`src/rtl/keypad_pkg.sv`:
```
// Shared definitions for the keypad entry path: key map, special codes,
// debounce state encoding and key classification helpers.
package keypad_pkg;

    // Element i is the code of scanner position i (row i/4, column i%4).
    localparam logic [15:0][3:0] KEY_MAP = {
        4'hD, 4'hF, 4'h0, 4'hE,
        4'hC, 4'h9, 4'h8, 4'h7,
        4'hB, 4'h6, 4'h5, 4'h4,
        4'hA, 4'h3, 4'h2, 4'h1
    };

    localparam logic [3:0] KEY_CLEAR = 4'hE;
    localparam logic [3:0] KEY_ENTER = 4'hF;

    typedef enum logic [1:0] {
        ST_IDLE,
        ST_DEBOUNCE,
        ST_HELD,
        ST_RELEASE
    } deb_state_t;

    function automatic logic is_digit(input logic [3:0] code);
        return code <= 4'd9;
    endfunction

    function automatic logic is_op(input logic [3:0] code);
        return (code >= 4'hA) && (code <= 4'hD);
    endfunction

    function automatic logic [3:0] onehot_index(input logic [15:0] onehot);
        logic [3:0] idx;
        idx = 4'd0;
        for (int i = 0; i < 16; i++) begin
            if (onehot[i]) idx = 4'(i);
        end
        return idx;
    endfunction

endpackage

```
`src/rtl/key_debounce.sv`:
```
// Debounces the scanner's position/strobe pair and produces a single-cycle
// accept strobe with the mapped key code for each physical press.
module key_debounce
    import keypad_pkg::*;
#(
    parameter int DEBOUNCE_CYCLES = 16
) (
    input  logic        clk,
    input  logic        rst_n,
    input  logic [15:0] posicion,
    input  logic        opr,
    output logic [3:0]  key_code,
    output logic        key_valid
);

    localparam int CW = (DEBOUNCE_CYCLES > 2) ? $clog2(DEBOUNCE_CYCLES) : 1;
    localparam logic [CW-1:0] CNT_LAST = CW'(DEBOUNCE_CYCLES - 1);

    deb_state_t    state_reg, state_next;
    logic [CW-1:0] cnt_reg, cnt_next;
    logic [15:0]   cand_reg, cand_next;
    logic [3:0]    hist_reg;
    logic          armed_reg, armed_next;
    logic          pos_onehot;
    logic          pressed_raw;

    assign pos_onehot  = (posicion != 16'd0) && ((posicion & (posicion - 16'd1)) == 16'd0);
    assign pressed_raw = (|hist_reg) && pos_onehot;

    always_ff @(posedge clk or negedge rst_n) begin
        if (!rst_n) begin
            state_reg <= ST_IDLE;
            cnt_reg   <= '0;
            cand_reg  <= '0;
            hist_reg  <= '0;
            armed_reg <= 1'b0;
        end else begin
            state_reg <= state_next;
            cnt_reg   <= cnt_next;
            cand_reg  <= cand_next;
            hist_reg  <= {hist_reg[2:0], opr};
            armed_reg <= armed_next;
        end
    end

    always_comb begin
        state_next = state_reg;
        cnt_next   = cnt_reg;
        cand_next  = cand_reg;
        armed_next = armed_reg;
        key_valid  = 1'b0;
        case (state_reg)
            ST_IDLE: begin
                // A key still down when reset lifts must be released for a full
                // window before any press is recognised.
                if (!armed_reg) begin
                    if (pressed_raw) begin
                        cnt_next = '0;
                    end else if (cnt_reg == CNT_LAST) begin
                        armed_next = 1'b1;
                        cnt_next   = '0;
                    end else begin
                        cnt_next = cnt_reg + 1'b1;
                    end
                end else if (pressed_raw) begin
                    cand_next  = posicion;
                    cnt_next   = '0;
                    state_next = ST_DEBOUNCE;
                end
            end
            ST_DEBOUNCE: begin
                if (!pressed_raw) begin
                    cnt_next   = '0;
                    state_next = ST_IDLE;
                end else if (posicion != cand_reg) begin
                    cand_next = posicion;
                    cnt_next  = '0;
                end else if (cnt_reg == CNT_LAST) begin
                    key_valid  = 1'b1;
                    cnt_next   = '0;
                    state_next = ST_HELD;
                end else begin
                    cnt_next = cnt_reg + 1'b1;
                end
            end
            ST_HELD: begin
                if (!pressed_raw) begin
                    cnt_next   = '0;
                    state_next = ST_RELEASE;
                end
            end
            ST_RELEASE: begin
                if (pressed_raw) begin
                    state_next = ST_HELD;
                end else if (cnt_reg == CNT_LAST) begin
                    cnt_next   = '0;
                    state_next = ST_IDLE;
                end else begin
                    cnt_next = cnt_reg + 1'b1;
                end
            end
            default: state_next = ST_IDLE;
        endcase
    end

    assign key_code = KEY_MAP[onehot_index(cand_reg)];

endmodule

```
`src/rtl/keypad_entry.sv`:
```
// Keypad front end: debounced key events feeding a BCD entry register that
// hands operands plus operator/enter events to the downstream calculator.
module keypad_entry
    import keypad_pkg::*;
#(
    parameter int DEBOUNCE_CYCLES = 16,
    parameter int DIGITS          = 4
) (
    input  logic                         clk,
    input  logic                         rst_n,
    input  logic [15:0]                  posicion,
    input  logic                         opr,
    output logic [3:0]                   key_code,
    output logic                         key_valid,
    output logic [4*DIGITS-1:0]          entry,
    output logic [$clog2(DIGITS+1)-1:0]  entry_len,
    output logic [4*DIGITS-1:0]          operand,
    output logic [1:0]                   op_code,
    output logic                         op_valid,
    output logic                         enter_valid,
    output logic                         overflow
);

    localparam int EW = 4 * DIGITS;
    localparam int LW = $clog2(DIGITS + 1);

    logic [3:0] acc_code;
    logic       acc_valid;

    key_debounce #(
        .DEBOUNCE_CYCLES(DEBOUNCE_CYCLES)
    ) u_debounce (
        .clk       (clk),
        .rst_n     (rst_n),
        .posicion  (posicion),
        .opr       (opr),
        .key_code  (acc_code),
        .key_valid (acc_valid)
    );

    // Every effect lands on the same edge that raises key_valid.
    always_ff @(posedge clk or negedge rst_n) begin
        if (!rst_n) begin
            key_code    <= '0;
            key_valid   <= 1'b0;
            entry       <= '0;
            entry_len   <= '0;
            operand     <= '0;
            op_code     <= '0;
            op_valid    <= 1'b0;
            enter_valid <= 1'b0;
            overflow    <= 1'b0;
        end else begin
            key_valid   <= acc_valid;
            op_valid    <= 1'b0;
            enter_valid <= 1'b0;
            if (acc_valid) begin
                key_code <= acc_code;
                if (is_digit(acc_code)) begin
                    if (entry_len < LW'(DIGITS)) begin
                        entry     <= (entry << 4) | EW'(acc_code);
                        entry_len <= entry_len + 1'b1;
                    end else begin
                        overflow <= 1'b1;
                    end
                end else if (is_op(acc_code)) begin
                    operand   <= entry;
                    op_code   <= 2'(acc_code - 4'hA);
                    op_valid  <= 1'b1;
                    entry     <= '0;
                    entry_len <= '0;
                end else if (acc_code == KEY_ENTER) begin
                    operand     <= entry;
                    enter_valid <= 1'b1;
                    entry       <= '0;
                    entry_len   <= '0;
                end else if (acc_code == KEY_CLEAR) begin
                    entry     <= '0;
                    entry_len <= '0;
                    overflow  <= 1'b0;
                end
            end
        end
    end

endmodule

```
`config.mk`:
```
export PLATFORM = asap7
export DESIGN_NAME = keypad_entry
export DESIGN_NICKNAME = d
export VERILOG_FILES = /design/src/rtl/keypad_pkg.sv /design/src/rtl/key_debounce.sv /design/src/rtl/keypad_entry.sv
export SDC_FILE = /design/constraint.sdc
export NUM_CORES = 1
export LEC_CHECK = 0
export BUFFER_PORTS_ARGS = -buffer_cell BUFx2_ASAP7_75t_R
export CORE_MARGIN = 1.2
export CORE_UTILIZATION = 32
export CORNER = BC
export DETAILED_ROUTE_END_ITERATION = 8
export GPL_ROUTABILITY_DRIVEN = 0
export PLACE_DENSITY = 0.62
export SLEW_MARGIN = 15
export SYNTH_ARGS = -nofsm -noshare
export SYNTH_HDL_FRONTEND = slang
export SYNTH_HIERARCHICAL = 1
export SYNTH_MINIMUM_KEEP_SIZE = 0
export SYNTH_SLANG_ARGS = --single-unit
export TNS_END_PERCENT = 5
```
`constraint.sdc`:
```
# times in ps, capacitances in fF
create_clock -name clk -period 560 [get_ports clk]
set_input_delay 84 -clock clk [delete_from_list [all_inputs] [get_ports clk]]
set_output_delay 84 -clock clk [all_outputs]
set_load 1 [all_outputs]
```
==> results of run 1 <==
[metal layers]
layer / GRT usage / part of all wire / routed length, um
M6: 0 / 0 / 0
M4: 0.0243 / 0.087 / 104
M7: 0 / 0 / 0
M2: 0.130 / 0.39 / 471
M3: 0.108 / 0.50 / 596
M5: 0.0110 / 0.018 / 21
[final cells by class]
class	instances	area [um^2]
Multi-Input combinational cell	249	27.5
Sequential cell	72	27.3
Clock buffer	10	0.991
Inverter	76	3.32
Tap cell	100	2.92
Timing Repair Buffer	65	5.23
Tie cell	72	3.15
Clock inverter	6	0.525
Fill cell	935	114
[path summary, 6_finish.rpt]
kind	start	end	slack, ps	cells past startpoint
max	posicion[3]	entry[6]	161	10
max in group asynchronous	rst_n	u_debounce/cand_reg[8]	446	3
min reg2reg	u_debounce/hist_reg[2]	u_debounce/hist_reg[3]	34	1
max reg2reg	u_debounce/cand_reg[5]	operand[15]	177	11
min	opr	u_debounce/hist_reg[0]	33	1
min in group asynchronous	rst_n	operand[5]	34	1
[stage by stage]
stage | area (um^2) | worst slack [ps] | cells
final | 70.9 | 161 | 650
after global routing | 70.9 | 155 | 650
after CTS | 70.3 | 167 | 648
after detailed placement | 68.8 | 116 | 632
after global placement | 68.8 | 121 | 632
after floorplan | 63.9 | 207 | 496
[logic make-up after synthesis]
logic type / synth area share
simple gates: 0.159
fa+ha+maj: 0.00431
compound gates: 0.243
xor+xnor: 0.0448
other cells: 0.00144
buf+inv: 0.0985
flops: 0.448
[power groups by stage]
stage	Combinational, uW	Sequential (uW)	Clock (uW)
3_3_place_gp	56.9	182	0
6_report	60.6	177	123
5_1_grt	63.6	177	131
4_1_cts	58.2	177	126
2_1_floorplan	54.0	175	0
3_5_place_dp	58.1	182	0
[cell usage after synthesis, types with 10 or more instances]
| master | n | area share |
|---|---|---|
| NAND2x1 | 12 | 0.017 |
| OA21x2 | 15 | 0.025 |
| OA211x2 | 22 | 0.042 |
| INVx1 | 76 | 0.055 |
| BUFx2 | 15 | 0.018 |
| AO21x1 | 31 | 0.045 |
| DFFASRHQNx1 | 72 | 0.45 |
| AOI21x1 | 25 | 0.048 |
| AND2x2 | 16 | 0.023 |
| XOR2x2 | 16 | 0.042 |
| AND4x1 | 10 | 0.017 |
| OAI22x1 | 15 | 0.036 |
| NOR2x1 | 25 | 0.036 |
==> run metrics, run 1 <==
async set-reset flop share out of synthesis 1.00; number of synthesized register bits 72; Leak 0.0430 uW; fraction of layout cells with a size suffix above 1 0.304; CP max-delay cell OR3x1; ys flop type DFFASRHQNx1; die area 262 um^2; CP delay by family, top simple AND/OR/NAND/NOR gates; 1st-pass router iterations 4; Rel. slew slack 0.593; Worst VDD drop 1.39 mV; CTS tree built; DR WL/cell 1.84 um; Power Dens Cells 5080 nW/um^2; outcome finished clean; total negative slack 0 ps; Pwr Total 360 uW; clock network power share 0.342; Synth Area per Inst 0.143 um^2; vias 4254; final setup fails 0; worst-path cell chain BUFx2, OR5x1, OA21x2, OR5x1, OR3x1, NOR2x1, AND5x1, INVx1, OR3x1, OAI22x1; NetSw 118 uW; nets 564; number of CTS-inserted buffers 9; vias in the first global route 3761; Worst Path Required 592 ps; Ys Warns 33; f_max 2500 MHz; Vias/cell 6.54; clk buf depth 2; CP max FO 14; Initial Utilization 0.329; ANT cells 0; Crit. End Element register; maxcap violations 0; cells after synthesis 426; core area 185 um^2; initial DRC count 101; RSZ-0062 raised after global routing false; Layout area overhead 16.5%; Die Wd 16.2 um; Gate power share 0.168; Max stage delay on crit path 74 ps; Die Y 16.2 um; first-pass GRT wire length 1920 um; IO Count 64; count of pins over their slew limit 0; sequential share of power 0.490; post-CTS sizing 0; latest clock arrival within the worst-skew pair 48 ps; Buffers & Inverters on Critical Path 2; mapped cell area 60.9 um^2; most frequent cells in the layout INVx1 (76), DFFASRHQNx1 (72), TIEHIx1 (72); Final Hold Fails 0; Sink Count 72; antenna-violating nets left 0; post-CTS setup buffers 0; all-layer global routing usage 0.0559; Slew @ Worst Pin 130 ps; gr ovfl total 0; kind of critical path in -> reg; Sw Share 0.328; Final Skew 3.44 ps; H-tree levels 3; Post-DP HPWL 896 um; commonest non-fill, non-tap cell in the layout INVx1; CP Launch Type input pin; unique cell type count in the Yosys netlist 38; CP arrival 431 ps; CTS clk-pin slew, worst paths 18 ps; sequential-to-total area share from yosys stat 0.448; final core utilization 0.383; fin crit period 399 ps; period utilisation layout 0.713; Root Driver BUFx4; hold crit path type in -> reg; CTS Hold Bufs 0; P_int 242 uW; Rows 50; IO Port Bufs 63; residual DRC count 0; Post-Route WL 1190 um; WHS 33.3 ps; largest net degree at the start of global routing 73
Note: power is estimated with default switching activity, not from simulation.
==> run 2, diff against run 1 <==
Settings changed: PLACE_DENSITY 0.62 to 0.64.
Clock period 560 ps to 347 ps, I/O delays scaled along.
==> run metrics, run 2 (synthesis gave the netlist of run 1 again) <==
Buffers & Inverters on Critical Path 1; final setup fails 0; Leak 0.0458 uW; Root Driver BUFx4; fraction of layout cells with a size suffix above 1 0.337; # fillers 902; IO Count 64; kind of critical path reg -> reg; Rel. slew slack 0.415; vias 4319; post-route setup slack 30.4 ps; Max stage delay on crit path 54 ps; Final Skew 3.45 ps; Multi-input gate area 27.5 um^2; Power Dens Cells 8230 nW/um^2; Final Hold Fails 0; CP arrival 350 ps; Layout area overhead 20.4%; IO Port Bufs 63; H-tree levels 3; Post-Route WL 1220 um; Initial Utilization 0.329; nets 592; antenna-violating nets left 0; die area 262 um^2; Sink Count 72; commonest non-fill, non-tap cell in the layout INVx1; register area 27.3 um^2; CTS Hold Bufs 1; CP max-delay cell DFFASRHQNx1; number of CTS-inserted buffers 9; largest net degree at the start of global routing 73; first-pass GRT wire length 2000 um; initial DRC count 129; final core utilization 0.396; Slew @ Worst Pin 187 ps; CP max FO 14; outcome finished clean; CP Launch Type register; 1st-pass router iterations 4; most frequent cells in the layout INVx1 (76), DFFASRHQNx1 (72), TIEHIx1 (72); DR WL/cell 1.80 um; clk buf depth 2; Rows 50; Crit. End Element register; core area 185 um^2; hold crit path type in -> async; R2R Setup Slk 30 ps; maxcap violations 0; CP delay by family, top compound AO/OA/AOI/OAI gates; post-CTS setup buffers 0; latest clock arrival within the worst-skew pair 48 ps; residual DRC count 0; gr ovfl total 0; Post-DP HPWL 933 um; CTS clk-pin slew, worst paths 18 ps; Worst VDD drop 2.00 mV; all-layer global routing usage 0.0579; post-CTS sizing 0; Worst Path Required 381 ps; Vias/cell 6.37; post-place setup slack 16.1 ps; Die Y 16.2 um; RSZ-0062 raised after global routing false; f_max 3160 MHz; Die Wd 16.2 um; count of pins over their slew limit 0; CTS tree built; period utilisation layout 0.913; worst-path cell chain NAND2x1, AO21x1, AO21x1, NAND3x1, NAND3x1, OR2x2, AOI211x1, AO221x1, OA21x2, OR3x1, BUFx3, OAI22x1; ANT cells 0; fin crit period 317 ps; vias in the first global route 3978; total negative slack 0 ps
run 2: stage by stage:
stage | std cells | hold WS, ps | total power, uW | cell area (um^2)
2_1_floorplan | 496 | 33.1 | 369 | 63.9
6_report | 678 | 9.76 | 603 | 73.3
5_1_grt | 678 | 9.60 | 622 | 73.3
3_3_place_gp | 661 | 34.2 | 388 | 71.5
3_5_place_dp | 661 | 34.8 | 390 | 71.5
4_1_cts | 678 | 11.2 | 606 | 73.3
run 2: final timing paths:
check,from,end,cells after the start
min reg2reg,u_debounce/hist_reg[0],u_debounce/hist_reg[1],1
min,rst_n,operand[6],2
max,u_debounce/cand_reg[3],entry[5],12
max reg2reg,u_debounce/cand_reg[3],entry[5],12
min in group clk,opr,u_debounce/hist_reg[0],2
max in group asynchronous,rst_n,u_debounce/cand_reg[9],2
run 2: routing by layer:
layer / wire, um / vias up / GRT usage
M5: 28 / 0 / 0.0163
M2: 487 / 2435 / 0.131
M7: 0 / - / 0
M4: 90 / 32 / 0.0180
M6: 0 / 0 / 0
M1: - / 1665 / -
M3: 614 / 187 / 0.117
run 2: report_power, final:
| part | switching (uW) | total, uW | internal, uW | leakage (uW) |
|---|---|---|---|---|
| sequential | 18.7 | 286 | 267 | 0.00885 |
| clock | 122 | 219 | 97.3 | 0.00133 |
| combinational | 50.0 | 97.8 | 47.7 | 0.0356 |
| total | 191 | 603 | 412 | 0.0458 |
run 2: final cells by class:
class	count	share of cell area
clock inverters	5	0.00617
flip-flops and latches	72	0.373
inverters	76	0.0454
tie cells	72	0.0430
clock buffers	11	0.0173
repair buffers	93	0.101
multi-input cells	249	0.375
well taps	100	0.0398
